`src/rtl/pll_reconfig_ctrl.sv`:
```
// rPLL dynamic reconfiguration sequencer on the reference clock: gates clk_en,
// holds PLL reset, applies codes, waits for lock (retry, fallback), re-enables.
module pll_reconfig_ctrl #(
  parameter logic [5:0] DEF_IDSEL     = 6'd61,
  parameter logic [5:0] DEF_FBDSEL    = 6'd52,
  parameter logic [5:0] DEF_ODSEL     = 6'd56,
  parameter logic [3:0] DEF_DUTYDA    = 4'b1000,
  parameter int         RST_CYCLES    = 16,
  parameter int         LOCK_TIMEOUT  = 4096,
  parameter int         SETTLE_CYCLES = 256,
  parameter int         MAX_RETRY     = 3
) (
  input  logic       clk,
  input  logic       rst_n,
  input  logic       cfg_req,
  input  logic [5:0] cfg_idsel,
  input  logic [5:0] cfg_fbdsel,
  input  logic [5:0] cfg_odsel,
  input  logic [3:0] cfg_psda,
  input  logic [3:0] cfg_dutyda,
  output logic       cfg_ack,
  output logic       cfg_busy,
  output logic       cfg_err,
  output logic       locked,
  output logic       clk_en,
  output logic [1:0] retry_cnt,
  input  logic       pll_lock,
  output logic       pll_reset,
  output logic       pll_reset_p,
  output logic [5:0] pll_idsel,
  output logic [5:0] pll_fbdsel,
  output logic [5:0] pll_odsel,
  output logic [3:0] pll_psda,
  output logic [3:0] pll_dutyda
);

  localparam int TW   = $clog2(LOCK_TIMEOUT + 1);
  localparam int CMAX = (RST_CYCLES > SETTLE_CYCLES) ? RST_CYCLES : SETTLE_CYCLES;
  localparam int CW   = $clog2(CMAX + 1);

  localparam logic [CW-1:0] RST_LAST = CW'(RST_CYCLES - 1);
  // The WAIT_LOCK cycle that first sees lock_s counts as locked cycle one.
  localparam logic [CW-1:0] SET_LAST = CW'(SETTLE_CYCLES - 2);
  localparam logic [TW-1:0] TMO      = TW'(LOCK_TIMEOUT);
  localparam logic [1:0]    MAX_R    = 2'(MAX_RETRY);
  localparam logic [25:0]   DEFC     = {DEF_IDSEL, DEF_FBDSEL, DEF_ODSEL,
                                        4'd0, DEF_DUTYDA};

  typedef enum logic [2:0] {
    IDLE, RST_HOLD, WAIT_LOCK, SETTLE, FALLBACK
  } state_t;

  state_t        state, state_nx;
  logic [1:0]    sync;
  logic          lock_s;
  logic [CW-1:0] cnt, cnt_nx;
  logic [TW-1:0] tmr, tmr_nx, tmr_inc;
  logic [1:0]    retry_nx;
  logic [25:0]   sh, sh_nx, sel, sel_nx;
  logic          fb, fb_nx;
  logic          boot, boot_nx;
  logic          clk_en_nx, locked_nx, ack_nx, err_nx;

  assign lock_s      = sync[1];
  assign cfg_busy    = (state != IDLE);
  assign pll_reset   = (state == RST_HOLD);
  assign pll_reset_p = (state == RST_HOLD);
  assign {pll_idsel, pll_fbdsel, pll_odsel, pll_psda, pll_dutyda} = sel;
  assign tmr_inc = (tmr == TMO) ? TMO : tmr + TW'(1);

  always_ff @(posedge clk or negedge rst_n) begin
    if (!rst_n) begin
      state     <= RST_HOLD;
      sync      <= 2'b00;
      cnt       <= '0;
      tmr       <= '0;
      retry_cnt <= 2'd0;
      sh        <= DEFC;
      sel       <= DEFC;
      fb        <= 1'b0;
      boot      <= 1'b1;
      clk_en    <= 1'b0;
      locked    <= 1'b0;
      cfg_ack   <= 1'b0;
      cfg_err   <= 1'b0;
    end else begin
      state     <= state_nx;
      sync      <= {sync[0], pll_lock};
      cnt       <= cnt_nx;
      tmr       <= tmr_nx;
      retry_cnt <= retry_nx;
      sh        <= sh_nx;
      sel       <= sel_nx;
      fb        <= fb_nx;
      boot      <= boot_nx;
      clk_en    <= clk_en_nx;
      locked    <= locked_nx;
      cfg_ack   <= ack_nx;
      cfg_err   <= err_nx;
    end
  end

  always_comb begin
    state_nx  = state;
    cnt_nx    = cnt;
    tmr_nx    = tmr;
    retry_nx  = retry_cnt;
    sh_nx     = sh;
    sel_nx    = sel;
    fb_nx     = fb;
    boot_nx   = boot;
    clk_en_nx = clk_en;
    locked_nx = locked;
    ack_nx    = 1'b0;
    err_nx    = cfg_err;
    unique case (state)
      IDLE: begin
        if (cfg_req) begin
          sh_nx     = {cfg_idsel, cfg_fbdsel, cfg_odsel,
                       cfg_psda, cfg_dutyda};
          clk_en_nx = 1'b0;
          locked_nx = 1'b0;
          retry_nx  = 2'd0;
          err_nx    = 1'b0;
          fb_nx     = 1'b0;
          boot_nx   = 1'b0;
          cnt_nx    = '0;
          state_nx  = RST_HOLD;
        end else if (locked && !lock_s) begin
          locked_nx = 1'b0;
          clk_en_nx = 1'b0;
        end
      end
      RST_HOLD: begin
        sel_nx = sh;
        if (cnt == RST_LAST) begin
          cnt_nx   = '0;
          tmr_nx   = '0;
          state_nx = WAIT_LOCK;
        end else begin
          cnt_nx = cnt + CW'(1);
        end
      end
      WAIT_LOCK: begin
        if (lock_s) begin
          cnt_nx   = '0;
          state_nx = SETTLE;
        end else begin
          tmr_nx = tmr_inc;
          if (tmr_inc == TMO) begin
            if (fb) begin
              clk_en_nx = 1'b0;
              locked_nx = 1'b0;
              ack_nx    = !boot;
              state_nx  = IDLE;
            end else if (retry_cnt < MAX_R) begin
              retry_nx = retry_cnt + 2'd1;
              cnt_nx   = '0;
              state_nx = RST_HOLD;
            end else begin
              state_nx = FALLBACK;
            end
          end
        end
      end
      SETTLE: begin
        // Timer is kept frozen here so a lock drop resumes its budget.
        if (!lock_s) begin
          state_nx = WAIT_LOCK;
        end else if (cnt >= SET_LAST) begin
          clk_en_nx = 1'b1;
          locked_nx = 1'b1;
          ack_nx    = !boot;
          state_nx  = IDLE;
        end else begin
          cnt_nx = cnt + CW'(1);
        end
      end
      FALLBACK: begin
        sh_nx    = DEFC;
        err_nx   = 1'b1;
        fb_nx    = 1'b1;
        cnt_nx   = '0;
        state_nx = RST_HOLD;
      end
      default: state_nx = RST_HOLD;
    endcase
  end

endmodule

```
`config.mk`:
```
export PLATFORM = ihp-sg13g2
export DESIGN_NAME = pll_reconfig_ctrl
export DESIGN_NICKNAME = d
export VERILOG_FILES = /design/src/rtl/pll_reconfig_ctrl.sv
export SDC_FILE = /design/constraint.sdc
export NUM_CORES = 1
export LEC_CHECK = 0
export BUFFER_PORTS_ARGS = -buffer_cell sg13g2_buf_2
export CAP_MARGIN = 20
export CORE_MARGIN = 25
export CORE_UTILIZATION = 51
export DETAILED_ROUTE_END_ITERATION = 8
export GPL_ROUTABILITY_DRIVEN = 0
export PLACE_DENSITY = 0.78
export SYNTH_ARGS = -nofsm -noshare
export SYNTH_HDL_FRONTEND = slang
export SYNTH_SLANG_ARGS = --single-unit
```
`constraint.sdc`:
```
create_clock -name clk -period 1.2 [get_ports clk]
set_input_delay 0.06 -clock clk [delete_from_list [all_inputs] [get_ports clk]]
set_output_delay 0.06 -clock clk [all_outputs]
set_load 0.03 [all_outputs]
```
`ihp-sg13g2_excerpts/config.mk`:
```
# Excerpt of ihp-sg13g2/config.mk
# A value set with ?= is a default, which the design's own settings replace.
export DONT_USE_CELLS += \
sg13g2_lgcp_1 \
sg13g2_sighold \
sg13g2_slgcp_1 \
sg13g2_dfrbp_2
export IO_PLACER_V ?= Metal2
export IO_PLACER_H ?= Metal3
export MIN_ROUTING_LAYER    ?= Metal2
export MAX_ROUTING_LAYER    ?= Metal5
```
`ihp-sg13g2_excerpts/tech.lef`:
```
# Excerpt of ihp-sg13g2/lef/sg13g2_tech.lef
LAYER Metal1
  TYPE ROUTING ;
  DIRECTION HORIZONTAL ;
  PITCH 0.42 ;
  WIDTH 0.16 ;
END Metal1
LAYER Metal2
  TYPE ROUTING ;
  DIRECTION VERTICAL ;
  PITCH 0.48 ;
  WIDTH 0.20 ;
END Metal2
LAYER Metal3
  TYPE ROUTING ;
  DIRECTION HORIZONTAL ;
  PITCH 0.42 ;
  WIDTH 0.20 ;
END Metal3
LAYER Metal4
  TYPE ROUTING ;
  DIRECTION VERTICAL ;
  PITCH 0.48 ;
  WIDTH 0.20 ;
END Metal4
LAYER Metal5
  TYPE ROUTING ;
  DIRECTION HORIZONTAL ;
  PITCH 0.42 ;
  WIDTH 0.20 ;
END Metal5
# Excerpt of ihp-sg13g2/lef/sg13g2_stdcell.lef
SITE CoreSite
  CLASS CORE ;
  SIZE 0.48 BY 3.78 ;
END CoreSite
```
`ihp-sg13g2_excerpts/setRC.tcl`:
```
# Excerpt of ihp-sg13g2/setRC.tcl
# kohm/um and pF/um, for estimates until the routed wires are extracted.
set_layer_rc -layer Metal2 -resistance 2.53519E-03 -capacitance 1.69121E-04
set_layer_rc -layer Metal3 -resistance 1.54329E-03 -capacitance 1.82832E-04
set_layer_rc -layer Metal4 -resistance 6.31424E-04 -capacitance 1.66454E-04
set_layer_rc -layer Metal5 -resistance 6.84051E-04 -capacitance 8.57431E-05
set_wire_rc -signal -resistance 2.07259E-03 -capacitance 1.73072E-04
set_wire_rc -clock -resistance 2.48603E-03 -capacitance 1.44812E-04
```
`ihp-sg13g2_excerpts/cells.lib`:
```
/* Excerpt of the cell library that the flow read, with its values unchanged. It holds, for a
   selection of cell families, the type with the most total area after synthesis of the first run.
   Some cells of the worst setup path after synthesis of the first run are included. Some of that
   path's arcs have their delay table, in full. Further tables are examples, with their first few
   index points only. Other cells, attributes and tables are omitted. */
/* ihp-sg13g2/lib/sg13g2_stdcell_typ_1p20V_25C.lib */
library (sg13g2_stdcell_typ_1p20V_25C) {
  delay_model : table_lookup;
  capacitive_load_unit (1,pf);
  leakage_power_unit : "1pW";
  time_unit : "1ns";
  voltage_unit : "1V";
  input_threshold_pct_fall : 50;
  input_threshold_pct_rise : 50;
  nom_temperature : 25;
  nom_voltage : 1.2;
  output_threshold_pct_fall : 50;
  output_threshold_pct_rise : 50;
  slew_lower_threshold_pct_fall : 20;
  slew_lower_threshold_pct_rise : 20;
  slew_upper_threshold_pct_fall : 80;
  slew_upper_threshold_pct_rise : 80;
  operating_conditions (sg13g2_stdcell_typ_1p20V_25C) {
    process : 1;
    temperature : 25;
    voltage : 1.2;
  }
  lu_table_template (TIMING_DELAY_7x7ds1) {
    variable_1 : input_net_transition;
    variable_2 : total_output_net_capacitance;
  }
  power_lut_template (passive_POWER_7x1ds1) {
    variable_1 : input_transition_time;
  }
  cell (sg13g2_a21oi_1) {
    area : 9.072;
    pin (Y) {
      direction : "output";
      function : "!((A1*A2)+B1)";
      timing () {
        related_pin : "A1";
        timing_sense : negative_unate;
        timing_type : combinational;
        cell_rise (TIMING_DELAY_7x7ds1) {
          index_1 ("0.0186, 0.0966, 0.174, 0.3294, 0.6408, 1.263, 2.5074");
          index_2 ("0.001, 0.0234, 0.039, 0.0648, 0.108, 0.18, 0.3");
          values ( \
            "0.0469102, 0.178703, 0.268736, 0.417645, 0.666346, 1.08112, 1.77306", \
            "0.0726478, 0.211162, 0.301619, 0.450773, 0.700058, 1.11469, 1.80719", \
            "0.0867366, 0.238452, 0.33006, 0.479457, 0.728737, 1.14493, 1.8359", \
            "0.104241, 0.286579, 0.384197, 0.536899, 0.787412, 1.20277, 1.8944", \
            "0.123357, 0.362764, 0.476565, 0.644055, 0.90416, 1.32262, 2.015", \
            "0.142695, 0.469674, 0.613915, 0.814119, 1.10644, 1.5496, 2.25152", \
            "0.167298, 0.610371, 0.806202, 1.06678, 1.42268, 1.93598, 2.69387" \
          );
        }
      }
    }
    pin (A1) {
      direction : "input";
      capacitance : 0.00301392;
    }
    pin (A2) {
      direction : "input";
      capacitance : 0.00304949;
    }
    pin (B1) {
      direction : "input";
      capacitance : 0.00287829;
    }
  }
  cell (sg13g2_dfrbpq_1) {
    area : 48.9888;
    cell_leakage_power : 510.516;
    pin (Q) {
      direction : "output";
      function : "IQ";
    }
    pin (CLK) {
      direction : "input";
      capacitance : 0.00276968;
      internal_power () {
        rise_power (passive_POWER_7x1ds1) {
          index_1 ("0.0186, 0.0966");
          values ( \
            "0.0110468, 0.0106605" \
          );
        }
      }
    }
    pin (D) {
      direction : "input";
      capacitance : 0.00141962;
    }
    pin (RESET_B) {
      direction : "input";
      capacitance : 0.00508666;
    }
    ff (IQ,IQN) {
      clear : "RESET_B'";
      clocked_on : "CLK";
      next_state : "D";
    }
  }
  cell (sg13g2_nand2_1) {
    area : 7.2576;
    cell_leakage_power : 81.2456;
    pin (Y) {
      direction : "output";
      function : "!(A*B)";
    }
    pin (A) {
      direction : "input";
      capacitance : 0.00288593;
    }
    pin (B) {
      direction : "input";
      capacitance : 0.00297812;
    }
  }
  cell (sg13g2_nor2b_2) {
    area : 12.7008;
    pin (Y) {
      direction : "output";
      function : "!(A+!B_N)";
      timing () {
        related_pin : "B_N";
        timing_sense : positive_unate;
        timing_type : combinational;
        cell_rise (TIMING_DELAY_7x7ds1) {
          index_1 ("0.0186, 0.0966, 0.174, 0.3294, 0.6408, 1.263, 2.5074");
          index_2 ("0.001, 0.0468, 0.078, 0.1296, 0.216, 0.36, 0.6");
          values ( \
            "0.0785573, 0.213982, 0.30378, 0.452294, 0.700361, 1.11411, 1.80351", \
            "0.116584, 0.252127, 0.34221, 0.490906, 0.739416, 1.15316, 1.84362", \
            "0.14183, 0.278166, 0.368214, 0.51686, 0.765546, 1.17908, 1.86885", \
            "0.178896, 0.316831, 0.406917, 0.555457, 0.803968, 1.21797, 1.90772", \
            "0.230183, 0.372619, 0.462722, 0.611102, 0.859727, 1.27363, 1.96328", \
            "0.299348, 0.451771, 0.541562, 0.690273, 0.938432, 1.35275, 2.04218", \
            "0.39223, 0.563752, 0.653312, 0.801278, 1.05065, 1.46385, 2.15312" \
          );
        }
      }
    }
    pin (A) {
      direction : "input";
      capacitance : 0.00567165;
    }
    pin (B_N) {
      direction : "input";
      capacitance : 0.00268047;
    }
  }
  cell (sg13g2_o21ai_1) {
    area : 9.072;
    cell_leakage_power : 126.64;
    pin (Y) {
      direction : "output";
      function : "!((A1+A2)*B1)";
    }
    pin (A1) {
      direction : "input";
      capacitance : 0.00337155;
    }
    pin (A2) {
      direction : "input";
      capacitance : 0.0033406;
    }
    pin (B1) {
      direction : "input";
      capacitance : 0.00320963;
    }
  }
}
```
Yosys cells after proc, flatten, opt, wreduce, memory -nomap -nowiden
Cells that the tools add are included.
W data, S select, Z words.
{"block": "op_classes", "n_reduce_logical": 17, "magnitude_cmp": 2, "n_addsub": 3, "eq_ne": 22, "n_mux": 46}
{"cell": "$mux W9", "n": 8}
{"cell": "$pmux W26 S2", "n": 1}
{"cell": "$pmux W9 S5", "n": 1}
{"cell": "$mux W13", "n": 3}
{"cell": "$eq A13 B13 Y1 const B", "n": 2}
{"cell": "$mux W26", "n": 1}
{"cell": "$pmux W13 S2", "n": 1}
{"cell": "$mux W3", "n": 8}
{"cell": "$ne A2 B2 Y1 const B", "n": 9}
{"cell": "$ne A3 B3 Y1 const B", "n": 5}
{"cell": "$reduce_and A7 Y1", "n": 2}
{"cell": "$add A13 B1 Y13 const B", "n": 1}
{"cell": "$mux W1", "n": 13}
{"cell": "$pmux W3 S4", "n": 1}
{"cell": "$mux W2", "n": 5}
{"cell": "$add A9 B1 Y9 const B", "n": 1}
{"cell": "$eq A9 B4 Y1 const B", "n": 1}
{"cell": "$ge A9 B8 Y1 const B", "n": 1}
{"cell": "$eq A3 B2 Y1 const B", "n": 2}
{"cell": "$reduce_and A6 Y1", "n": 1}
{"cell": "$reduce_bool A2 Y1", "n": 3}
{"cell": "$reduce_bool A3 Y1", "n": 2}
{"cell": "$reduce_bool A5 Y1", "n": 1}
{"cell": "$pmux W1 S2", "n": 2}
{"cell": "other kinds (13)", "n": 15}
{"block": "word_totals", "in_bits": 30, "register_bits": 85, "elab_cells": 101}

Logic depth before layout (Yosys ltp)
Gate-level depths: netlist of the first run.
{"block": "logic_depth", "depth_word": 6, "ltp_mapped": 8, "mapped_depth_nobuf": 6}

Least setup slack after synthesis of the first run
No wires, ideal clock.
{"block": "synth_path", "path_type": "register to register", "from": "register state[0]", "to": "register retry_cnt[0]", "setup_ns": 0.118, "path_stages_with_launch": 8, "t_required_ns": 1.082, "period_less_slack_ns": 1.273, "arrival_time_ns": 1.155, "setup_slack_ns": -0.073, "path_cell_list": "dfrbpq_1 -> nor2b_2 -> nand2b_1 -> or2_1 -> buf_2 -> a21oi_1 -> nand4_1 -> mux2_1"}
{"block": "synth_between", "elab_chain_cells": 3, "word_cells_on_any_way": 10, "cone_classes": "eq/ne (6); mux (1); reduce/logical (3)"}
{"element": "start: declaration", "line_no": "53", "rtl": "state_t state, state_nx;"}
{"element": "start signal: assignment", "line_no": "87", "rtl": "state <= state_nx;"}
{"element": "$eq A3 B2 Y1 or $logic_not A3 Y1 (tied branches)", "line_no": "116", "rtl": "unique case (state)"}
{"element": "$ne A2 B2 Y1 (no line) or $reduce_bool A2 Y1 (tied branches)"}
{"element": "$reduce_and A6 Y1 (no line)"}
{"element": "end signal: assignment", "line_no": "91", "rtl": "retry_cnt <= retry_nx;"}
{"element": "end: declaration", "line_no": "26", "rtl": "output logic [1:0] retry_cnt,"}
Parallel ways exist; a longest one is shown, timed or not.
A chain may end at the register's enable or synchronous reset.

Final worst setup path of the first run
{"block": "layout_path", "from": "register tmr[1]", "to": "register cnt[6]"}
{"block": "layout_between", "elab_chain_cells": 5, "word_cells_on_any_way": 6, "cone_classes": "add/sub (1); eq/ne (3); mux (1); reduce/logical (1)"}
{"element": "start: declaration", "line_no": "57", "rtl": "logic [TW-1:0] tmr, tmr_nx, tmr_inc;"}
{"element": "start signal: assignment", "line_no": "90", "rtl": "tmr <= tmr_nx;"}
{"element": "$add A13 B1 Y13 or $eq A13 B13 Y1 (tied branches)", "line_no": "69", "rtl": "assign tmr_inc = (tmr == TMO) ? TMO : tmr + TW'(1);"}
{"element": "$mux W13 (*)", "line_no": "69"}
{"element": "$eq A13 B13 Y1 (*)", "line_no": "150", "rtl": "if (tmr_inc == TMO) begin"}
{"element": "$ne A3 B3 Y1 (no line) (*)"}
{"element": "$reduce_and A7 Y1 (no line) (*)"}
{"element": "end signal: assignment", "line_no": "89", "rtl": "cnt <= cnt_nx;"}
{"element": "end: declaration", "line_no": "56", "rtl": "logic [CW-1:0] cnt, cnt_nx;"}
Mark *: on every way between the ends. The rest lies on a longest branch, timed or not.

Cells and area after synthesis of the first run, for the excerpt's cell types
{"cell": "dfrbpq_1", "n": 85, "total_area_um2": 4164.0}
{"cell": "o21ai_1", "n": 57, "total_area_um2": 517.1}
{"cell": "nand2_1", "n": 54, "total_area_um2": 391.9}
{"cell": "a21oi_1", "n": 12, "total_area_um2": 108.9}
{"cell": "nor2b_2", "n": 1, "total_area_um2": 12.7}
{"cell": "other types (29)", "n": 198, "total_area_um2": 1955.2}
{"cell": "total", "n": 407, "total_area_um2": 7149.8}

Cell delays on the worst setup path before layout of the first run
No wires, ideal clock.
{"block": "synth_path_start", "path_type": "register to register", "launch_clk_at_ns": 0.0000}
{"cell": "dfrbpq_1", "arc": "CLK -> Q", "edges": "rise -> rise", "input_slew_ns": 0.0000, "load_pF": 0.0225, "cell_delay_ns": 0.2097, "out_arrival_ns": 0.2097}
{"cell": "nor2b_2", "arc": "B_N -> Y", "edges": "rise -> rise", "input_slew_ns": 0.0995, "load_pF": 0.0123, "cell_delay_ns": 0.1510, "out_arrival_ns": 0.3607}
{"cell": "nand2b_1", "arc": "B -> Y", "edges": "rise -> fall", "input_slew_ns": 0.0740, "load_pF": 0.0351, "cell_delay_ns": 0.2061, "out_arrival_ns": 0.5669}
{"cell": "or2_1", "arc": "B -> X", "edges": "fall -> fall", "input_slew_ns": 0.2090, "load_pF": 0.0026, "cell_delay_ns": 0.1529, "out_arrival_ns": 0.7197}
{"cell": "buf_2", "arc": "A -> X", "edges": "fall -> fall", "input_slew_ns": 0.0326, "load_pF": 0.0201, "cell_delay_ns": 0.0933, "out_arrival_ns": 0.8130}
{"cell": "a21oi_1", "arc": "A1 -> Y", "edges": "fall -> rise", "input_slew_ns": 0.0437, "load_pF": 0.0031, "cell_delay_ns": 0.0680, "out_arrival_ns": 0.8810}
{"cell": "nand4_1", "arc": "C -> Y", "edges": "rise -> fall", "input_slew_ns": 0.0561, "load_pF": 0.0050, "cell_delay_ns": 0.1237, "out_arrival_ns": 1.0047}
{"cell": "mux2_1", "arc": "S -> X", "edges": "fall -> rise", "input_slew_ns": 0.0991, "load_pF": 0.0014, "cell_delay_ns": 0.1508, "out_arrival_ns": 1.1555}
{"block": "synth_path_end", "arrival_time_ns": 1.1555, "t_required_ns": 1.0822, "setup_slack_ns": -0.0733}

==> results of run 1 <==
registers in the layout, summed over array words and instances, names as in the netlist:
register / count
retry_cnt: 2
state: 3
cnt: 9
boot: 1
sync: 2
tmr: 13
fb: 1
sh: 26
cfg_ack: 1
sel: 26
clk_en: 1
logic make-up (layout without fill, tap and decap cells):
logic type                Yosys count  count (layout)  share of synthesized area, %
muxes                              16              16                          4.09
AOI/OAI and AO/OA                 104             104                          14.5
and+or+nand+nor                   144             144                          17.7
buffers and inverters              57             250                          5.28
xor gates and xnor gates            1               1                         0.203
DFF                                85              85                          58.2
cell usage in the layout (no fill, tap or decap), types with 5 or more instances in the layout:
cell type	instances
nand4_1	6
and2_1	6
nor2_1	16
nor3_1	9
mux2_1	15
dlygate4sd3_1	29
dfrbpq_2	5
buf_2	79
dfrbpq_1	80
nand3_1	17
a21oi_1	11
nand2b_1	9
a22oi_1	19
buf_1	65
inv_1	48
buf_8	25
o21ai_1	57
a21o_1	14
nand2_1	53
final cells by class:
type	instances	share of cell area, %
repair buffers	185	20.4
clock inverters	11	0.637
flip-flops and latches	85	44.4
clock buffers	17	4.17
multi-input cells	265	28.2
inverters	37	2.14
final timing paths:
path                                   endpoint  cells past startpoint
setup / recovery             cnt[6]$_DFFE_PN0P_                      7
hold / removal             state[0]$_DFFE_PN1P_                      4
setup reg to reg             cnt[6]$_DFFE_PN0P_                      7
hold reg to reg               sync[1]$_DFF_PN0_                      0
max in group asynchronous    cnt[8]$_DFFE_PN0P_                      4
min in group asynchronous    tmr[5]$_DFFE_PN0P_                      2
power by group:
part | switching, W | internal (W) | total, W
logic | 0.00159 | 0.00127 | 0.00285
clock network | 0.000739 | 0.00103 | 0.00177
registers | 0.000304 | 0.00510 | 0.00541
total | 0.00263 | 0.00740 | 0.0100
stage by stage:
stage          setup TNS (ns)  total power [W]  area, sq um  setup WS (ns)  hold WS, ns
3_3_place_gp                0          0.00786         8220         0.0358        0.152
4_1_cts               -0.0219          0.00995         9260        -0.0219       0.0168
3_5_place_dp          -0.0494          0.00798         8220        -0.0232        0.152
5_1_grt                 -1.50           0.0105         9400         -0.132       0.0203
2_1_floorplan         -0.0141          0.00702         7150        -0.0141       0.0922
6_report              -0.0476           0.0100         9400        -0.0200       0.0325
timing repair:
action	4_1_cts	5_1_grt
hold buffers	29	0
pin swaps	4	6
setup endpoints to repair	15	54
endpoints found under the hold margin	31	0
cloned	0	0
resized for setup	16	21
setup buffers	5	7
worst register-to-register path, stage delays in order (launching register included):
cell,delay (ns)
dfrbpq_2,0.19
or4_1,0.23
nor4_2,0.12
a22oi_1,0.15
a21oi_2,0.11
buf_8,0.11
nand3_1,0.08
a22oi_1,0.10
per-layer routing:
layer	up-vias	part of all wire (%)	GRT usage, %
Metal5	-	0	0
Metal1	1849	-	-
Metal2	1644	55	19.0
Metal4	0	2.4	0
Metal3	62	42	10.7
==> results.yml, run 1 <==
pwr:
  leakage_nw: 318
  ir_drop_mv: 15.3
  p_per_area_nw_per_um2: 1070
setup_path:
  path_buf_inv: 1
  critical-path-top-delay-family: "simple AND/OR/NAND/NOR gates"
  cp_common_cell: "a22oi_1"
  cpPeakStageDelay_ns: 0.23
  crit_path_start: "tmr[1]$_DFFE_PN0P_"
  cp_data_required_time_ns: 1.40
  cp_slowest_cell: "or4_1"
  critical_path_class: "flop to flop"
  worst-path-max-fanout: 8
  endpoint_kind: "flop"
  cp.arrival_ns: 1.42
  r2r_setup_slack_ns: -0.02
  reg2reg_from: "tmr[1]$_DFFE_PN0P_"
  start_kind: "flop"
  path_cells: "or4_1 -> nor4_2 -> a22oi_1 -> a21oi_2 -> buf_8 -> nand3_1 -> a22oi_1"
sta:
  period_needed_ns: 1.22
  setup-violations-final: 4
  finClkSkew_ns: 0.00440
  drv_fanout: 1
  clock.fmax_mhz: 820
  setup_ws_ns: -0.0200
  relSlewSlack_pct: 87.8
  max_slew.worst_pin.slew_ns: 0.306
  hold_violations: 0
  fin_crit_sh_pct: 102
  slew_viol_final: 0
  rsz0062_at_grt: "yes"
synth:
  yosysMostFrequentCell: "dfrbpq_1"
  yosysWarnings: 1
  synth_seq_cells: 85
  synth_cell_type_count: 34
  synth_top_area_cell: "dfrbpq_1"
  netlist_area_sq_um: 7150
  synthCells: 407
  synth_fp_nets: 437
  syn_avg_cell_area_sq_um: 17.6
  yosys.area.top_type_share_pct: 58.2
  synthTopCellsByArea: "dfrbpq_1 (58%), o21ai_1 (7.2%), nand2_1 (5.5%), mux2_1 (3.8%), a22oi_1 (2.9%)"
  ys_seq_area_share_pct: 58.2
  ys.flop_type: "dfrbpq_1"
  synthTopCellsByCount: "dfrbpq_1 (85), o21ai_1 (57), nand2_1 (54), inv_1 (37)"
die:
  start_util_pct: 53.6
  tap_cells: 0
  ios: 65
  fp.dieW_microns: 168
  core_sq_um: 13300
  rows: 30
  die_area_sq_um: 28400
  dieHeight_microns: 168
drt:
  metal3_length_microns: 6370
  viasPerCell: 5.93
  drc: 0
  dr_wl_metal4_microns: 358
  first_pass_iters: 4
  wl_microns: 15000
  wire_per_inst_microns: 25.0
  dr.first_iter.drc_count: 205
  vias: 3555
  metal2_length_microns: 8280
  ant_nets: 0
outcome:
  violations: "max-fanout violations, negative setup slack"
  status: "complete, but fails checks"
worst_hold_path:
  hp-start: "cfg_req"
  hp-class: "input port to flop"
clocking:
  clock-root-buffer: "buf_4"
  cts_inserted_buffers: 17
  cts.sinks: 85
  cts_max_path_buffers: 2
  cts_tree: "built"
  insertion_delay_ns: 0.33
  htreeDepth: 4
  clkTransAtPathRegs_ns: 0.04
final_layout:
  num-fill-cells: 592
  layout.cells.non_filler: 600
  multiInputGateArea_sq_um: 2650
  drive_above_1_share_pct: 21.7
  diodes: 0
  regArea_sq_um: 4170
  nNetsFinal: 621
  synthToLayoutAreaGrowth_pct: 31.4
  final_util_pct: 70.5
grt:
  antenna_found_initial: 0
  grt_pass1_wl_microns: 23500
  grt_usage_pct: 7.20
  grt_max_degree: 17
  grt_pass1_vias: 3566
  grt.overflow.total: 0
placement:
  hpwlAfterDp_microns: 10600
  place_inst: 531
  portBuffers: 64
flow_run:
  drv_cap: 0
Note: power is estimated with default switching activity, not from simulation.
==> run 2, diff against run 1 <==
SETUP_SLACK_MARGIN = 0.2   (was default)
==> run 2 against run 1 <==
  * Critical endpoint is now state[1]$_DFFE_PN0P_
  * Critical path depth rose by 1
  * Non-clock buffer count is 43 higher
  * Maximum frequency decreased by 11%
  * Hold slack improved by 0.15 ns
  * Total power increased by 19%
  * Count of clock-buffer cells in the layout increased by 4
  * First-iteration DRC count rose to 3.3 times the previous value
  * Wire length is 63% higher
  * The run still ends with max-fanout violations, negative setup slack unresolved
  * Combinational power rose by 53%
  * Flip-flop and latch count is the same
==> results.yml, run 2 (same netlist as run 1, synthesis figures left out) <==
placement:
  place_area_sq_um: 8240
  hpwlAfterDp_microns: 10900
  portBuffers: 64
  place_inst: 533
drt:
  wl_microns: 24400
  ant_nets: 0
  top_signal_layer_used: "Metal5"
  wire_per_inst_microns: 37.7
  dr_wl_metal4_microns: 3440
  metal2_length_microns: 11800
  drc: 0
  vias: 4602
  viasPerCell: 7.11
  dr.first_iter.drc_count: 671
  first_pass_iters: 5
  metal3_length_microns: 9120
die:
  ios: 65
  tap_cells: 0
  die_area_sq_um: 28400
  start_util_pct: 53.6
  fp.dieW_microns: 168
  core_sq_um: 13300
  dieHeight_microns: 168
  rows: 30
final_layout:
  nNetsFinal: 664
  diodes: 0
  synthToLayoutAreaGrowth_pct: 48.3
  layout_commonest_cell: "buf_1"
  reg_top3: "sel: 26 flops, sh: 26 flops, tmr: 13 flops"
  num-fill-cells: 407
  final_cell_area_sq_um: 10600
  drive_above_1_share_pct: 29.1
  final_cell_mix: "buf_1 (84), buf_2 (83), dfrbpq_1 (76)"
  layout.cells.non_filler: 647
pwr:
  ir_drop_mv: 27.0
  finalPower_w: 0.0119
  p_comb_share_pct: 36.7
  p_sw_w: 0.00359
  p_int_w: 0.00831
  power_frac_clock_pct: 16.6
  p_per_area_nw_per_um2: 1120
  power.share.sequential_pct: 46.7
  swShare_pct: 30.2
  leakage_nw: 295
worst_hold_path:
  hp-class: "input port to flop"
  hp-start: "pll_lock"
  worstHoldEndpoint: "sync[0]$_DFF_PN0_"
  min_path_cells: 2
setup_path:
  worst-path-max-fanout: 6
  reg2reg_from: "tmr[11]$_DFFE_PN0P_"
  endpoint_kind: "flop"
  cp.arrival_ns: 1.59
  start_kind: "flop"
  cp_data_required_time_ns: 1.42
  r2r_setup_slack_ns: -0.17
  rr_endpoint: "state[1]$_DFFE_PN0P_"
  r2r_cells: 8
  critical_path_class: "flop to flop"
sta:
  hold_violations: 0
  setup-violations-final: 30
  max_slew.worst_pin.slew_ns: 0.323
  hold-worst-slack_ns: 0.180
  slew_viol_final: 0
  clock.fmax_mhz: 730
  drv_fanout: 1
  fin_crit_sh_pct: 114
  relSlewSlack_pct: 87.1
  setup_ws_ns: -0.170
  rsz0062_at_grt: "yes"
  finClkSkew_ns: 0.0111
  period_needed_ns: 1.37
clocking:
  cts.sinks: 85
  clkTransAtPathRegs_ns: 0.04
  cts_max_path_buffers: 2
  htreeDepth: 4
  clock-root-buffer: "buf_4"
  insertion_delay_ns: 0.35
  cts_inserted_buffers: 17
  cts_tree: "built"
grt:
  grt.overflow.total: 0
  grt_pass1_wl_microns: 29300
  grt_usage_pct: 9.19
  grt_max_degree: 17
  grt_pass1_vias: 4059
  antenna_found_initial: 0
flow_run:
  drv_cap: 0
outcome:
  status: "complete, but fails checks"
  violations: "max-fanout violations, negative setup slack"
==> run 2: changes by cell type in the layout (fill, tap and decap cells not counted), sizes merged <==
cell	before	now
buf	173	220
==> run 2: how the worst max path moves through the flow <==
stage / startpoint / end / slack, ns / depth (start not counted)
after floorplan: state[0]$_DFFE_PN1P_ / retry_cnt[0]$_DFFE_PN0P_ / -0.003 / 7
after global placement: tmr[4]$_DFFE_PN0P_ / cnt[5]$_DFFE_PN0P_ / 0.003 / 7
after detailed placement: tmr[4]$_DFFE_PN0P_ / cnt[6]$_DFFE_PN0P_ / -0.05 / 7
after CTS: tmr[2]$_DFFE_PN0P_ / cnt[6]$_DFFE_PN0P_ / 0.008 / 7
after global routing: tmr[11]$_DFFE_PN0P_ / clk_en$_DFFE_PN0P_ / -0.22 / 6
final: tmr[11]$_DFFE_PN0P_ / state[1]$_DFFE_PN0P_ / -0.17 / 8
==> run 2: worst max-delay path, cell delays in order, from the launching register on <==
cell,delay (ns)
dfrbpq_1,0.27
nand3b_1,0.23
nor2_1,0.12
a22oi_1,0.17
buf_1,0.11
buf_2,0.08
mux2_2,0.14
nand3b_1,0.07
nand2_1,0.07
==> run 2: layer usage <==
metal / up-vias / GRT usage, %
Metal3: 457 / 12.8
Metal1: 1932 / -
Metal5: - / 0
Metal2: 2205 / 24.7
Metal4: 8 / 0.742
==> run 2: repair_timing <==
| item | CTS | global route |
|---|---|---|
| hold buffers | 29 | 0 |
| endpoints found under the setup margin | 83 | 86 |
| pin swaps | 28 | 32 |
| setup buffers | 28 | 25 |
| endpoints found under the hold margin | 30 | 0 |
| gates resized for setup | 80 | 50 |
| gates cloned | 0 | 0 |
==> run 2: metrics by stage <==
step	util [%]	setup TNS, ns	setup slack [ns]
after floorplan	-	-0.00328	-0.00328
after global placement	61.7	0	0.00341
after detailed placement	61.8	-0.345	-0.0522
after CTS	75.1	0	0.00755
after global routing	79.5	-4.80	-0.219
final	79.5	-2.54	-0.170
==> run 2: layout make-up <==
type,count,area (sq um),area share [%]
Clock inverter,11,59.9,0.564
Clock buffer,21,421,3.97
Inverter,37,205,1.93
Multi-Input combinational cell,265,2740,25.8
Timing Repair Buffer,228,3000,28.3
Sequential cell,85,4180,39.4
==> run 2: power groups by stage <==
stage	Combinational, W	Sequential (W)	Clock, W
detailed placement	0.00252	0.00544	0
floorplan	0.00150	0.00559	0
CTS	0.00340	0.00541	0.00186
global placement	0.00244	0.00541	0
finish	0.00437	0.00555	0.00197
global route	0.00460	0.00560	0.00208
==> run 3, diff against run 2 <==
ABC_AREA = 1   (was default)
ABC_CLOCK_PERIOD_IN_PS = 1200   (was default)
==> run 3 against run 2 <==
  * The run still ends with max-fanout violations, negative setup slack unresolved
  * Cell area up 0.91%
  * Critical path type unchanged
  * Hold slack got worse by 0.092 ns
  * Clock power fell by 4%
  * Sequential power fell by 3.6%
  * Cell count rose by 11%
  * Via count is 4.1% lower
  * Largest power group unchanged
  * Highest routed layer is now Metal4
==> results.yml, run 3 <==
outcome:
  status: "complete, but fails checks"
  violations: "max-fanout violations, negative setup slack"
placement:
  hpwlAfterDp_microns: 11200
  portBuffers: 64
  pre_cts_ws_ns: -0.464
  place_area_sq_um: 8640
setup_path:
  start_kind: "flop"
  cp.arrival_ns: 2.02
  cpPeakStageDelay_ns: 0.19
  cp_slowest_cell: "dfrbpq_2"
  worst-path-max-fanout: 6
  critical_path_class: "flop to flop"
  critical-path-top-delay-family: "simple AND/OR/NAND/NOR gates"
  path_cells: "nand3_1 -> nor3_2 -> nand4_1 -> nor3_2 -> nand3_1 -> nand2_1 -> nand2_2 -> nor2b_2 -> nand2_2 -> nand2_2 -> buf_2 -> nand2_2 -> nand2_1 -> nand2_2"
  cp_common_cell: "nand2_2"
  path_buf_inv: 1
  cp_data_required_time_ns: 1.42
  endpoint_kind: "flop"
synth:
  synth_seq_cells: 85
  synth-simple-area-share_pct: 23.0
  synthTopCellsByCount: "nand2_1 (92), dfrbpq_1 (85), inv_1 (62), o21ai_1 (56), nor2_1 (43)"
  synth_cell_type_count: 24
  synthTopCellsByArea: "dfrbpq_1 (58%), nand2_1 (9.3%), o21ai_1 (7.1%), inv_1 (4.7%), nor2_1 (4.4%)"
  synthCells: 453
  synth_fp_nets: 483
  synth_comb_area_leader: "simple AND/OR/NAND/NOR gates"
  yosysMostFrequentCell: "nand2_1"
  netlist_area_sq_um: 7140
  yosysWarnings: 1
  syn_avg_cell_area_sq_um: 15.8
  yosys.area.top_type_share_pct: 58.3
  muxShareOfSynthArea_pct: 0.508
  synth_compound_area_share_pct: 10.2
  synthXorXnorAreaFrac_pct: 1.63
  ys.flop_type: "dfrbpq_1"
  synth_top_area_cell: "dfrbpq_1"
  ys_seq_area_share_pct: 58.3
pwr:
  ir_drop_mv: 18.3
  leakage_nw: 277
  p_per_area_nw_per_um2: 1160
clocking:
  cts.sinks: 85
  htreeDepth: 4
  clkTransAtPathRegs_ns: 0.04
  insertion_delay_ns: 0.34
  cts_max_path_buffers: 2
  clock-root-buffer: "buf_4"
  cts_inserted_buffers: 17
  cts_tree: "built"
sta:
  hold-worst-slack_ns: 0.0882
  drv_fanout: 1
  setup_ws_ns: -0.601
  clock.fmax_mhz: 555
  period_needed_ns: 1.80
  slew_viol_final: 0
  setup-violations-final: 36
  max_slew.worst_pin.slew_ns: 0.314
  rsz0062_at_grt: "yes"
  hold_violations: 0
  tns_ns: -10.32
  finClkSkew_ns: 0.00753
  fin_crit_sh_pct: 150
  relSlewSlack_pct: 87.5
final_layout:
  drive_above_1_share_pct: 29.1
  synthToLayoutAreaGrowth_pct: 49.8
  layout_commonest_cell: "buf_1"
  diodes: 0
  num-fill-cells: 450
  final_cell_area_sq_um: 10700
  final_util_pct: 80.3
  reg_top3: "sel: 26 flops, sh: 26 flops, tmr: 13 flops"
  nNetsFinal: 733
  final_cell_mix: "buf_1 (109), dfrbpq_1 (79), buf_2 (78)"
drt:
  drc: 0
  wl_microns: 20500
  first_pass_iters: 5
  wire_per_inst_microns: 28.6
  ant_nets: 0
  viasPerCell: 6.16
  dr.first_iter.drc_count: 440
  vias: 4414
die:
  rows: 30
  dieHeight_microns: 168
  start_util_pct: 53.6
  core_sq_um: 13300
  fp.dieW_microns: 168
  tap_cells: 0
  ios: 65
  die_area_sq_um: 28300
grt:
  grt_pass1_wl_microns: 26600
  grt_usage_pct: 8.18
  antenna_found_initial: 0
  grt_pass1_vias: 3980
  grt.overflow.total: 0
  grt_max_degree: 17
flow_run:
  drv_cap: 0
worst_hold_path:
  hp-class: "input port to flop"
-- run 3: what timing repair did --
action                     in CTS  in global routing
setup endpoints to repair      78                 82
hold buffers                   28                  0
gates resized for setup        51                 77
setup buffers                  13                 21
hold endpoints to repair       29                  0
pin swaps                       6                  7
-- run 3: logic make-up after synthesis --
logic type,count (synthesis)
DFF,85
muxes,2
AOI/OAI and AO/OA,79
buffers and inverters,76
xor gates and xnor gates,8
and+or+nand+nor,203
-- run 3: report_power, final --
group          internal (W)  switching, W
logic               0.00249       0.00264
clock network       0.00107      0.000828
registers           0.00503      0.000321
total               0.00858       0.00379
-- run 3: path summary, 6_finish.rpt --
path                       depth (start not counted)              endpoint                from  slack (ns)
max reg2reg                                       14  state[1]$_DFFE_PN0P_  tmr[1]$_DFFE_PN0P_       -0.60
min reg2reg                                        0     sync[1]$_DFF_PN0_   sync[0]$_DFF_PN0_        0.20
max                                               14  state[1]$_DFFE_PN0P_  tmr[1]$_DFFE_PN0P_       -0.60
min                                                4     sh[5]$_DFFE_PN0P_             cfg_req        0.09
max in group asynchronous                          4   sel[13]$_DFFE_PN1P_               rst_n        0.43
min in group asynchronous                          2    cnt[3]$_DFFE_PN0P_               rst_n        0.31
-- run 3: per-layer routing --
metal / vias to the layer above / wire (microns) / GRT usage [%]
Metal4: 0 / 2340 / 0.648
Metal3: 320 / 7000 / 10.4
Metal2: 2051 / 11100 / 23.2
Metal1: 2043 / - / -
Metal5: - / 0 / 0
-- run 3: worst register-to-register path: cells and delay by family, from the launching register on --
family	cells	stage delay, ns
DFF	1	0.19
and+or+nand+nor	13	1.40
buffers and inverters	1	0.11
-- run 3: final cells by class --
| type | count | area, sq um | area share [%] |
|---|---|---|---|
| multi-input combinational | 292 | 2740 | 25.6 |
| timing repair buffer | 245 | 2940 | 27.4 |
| inverter | 62 | 376 | 3.51 |
| clock buffer | 21 | 421 | 3.93 |
| clock inverter | 11 | 59.9 | 0.559 |
| sequential | 85 | 4170 | 39.0 |
-- run 3: per-stage QoR --
step           power, W  std cells
6_report         0.0124        716
5_1_grt          0.0129        716
4_1_cts          0.0110        695
3_5_place_dp    0.00838        622
3_3_place_gp    0.00825        622
2_1_floorplan   0.00719        453
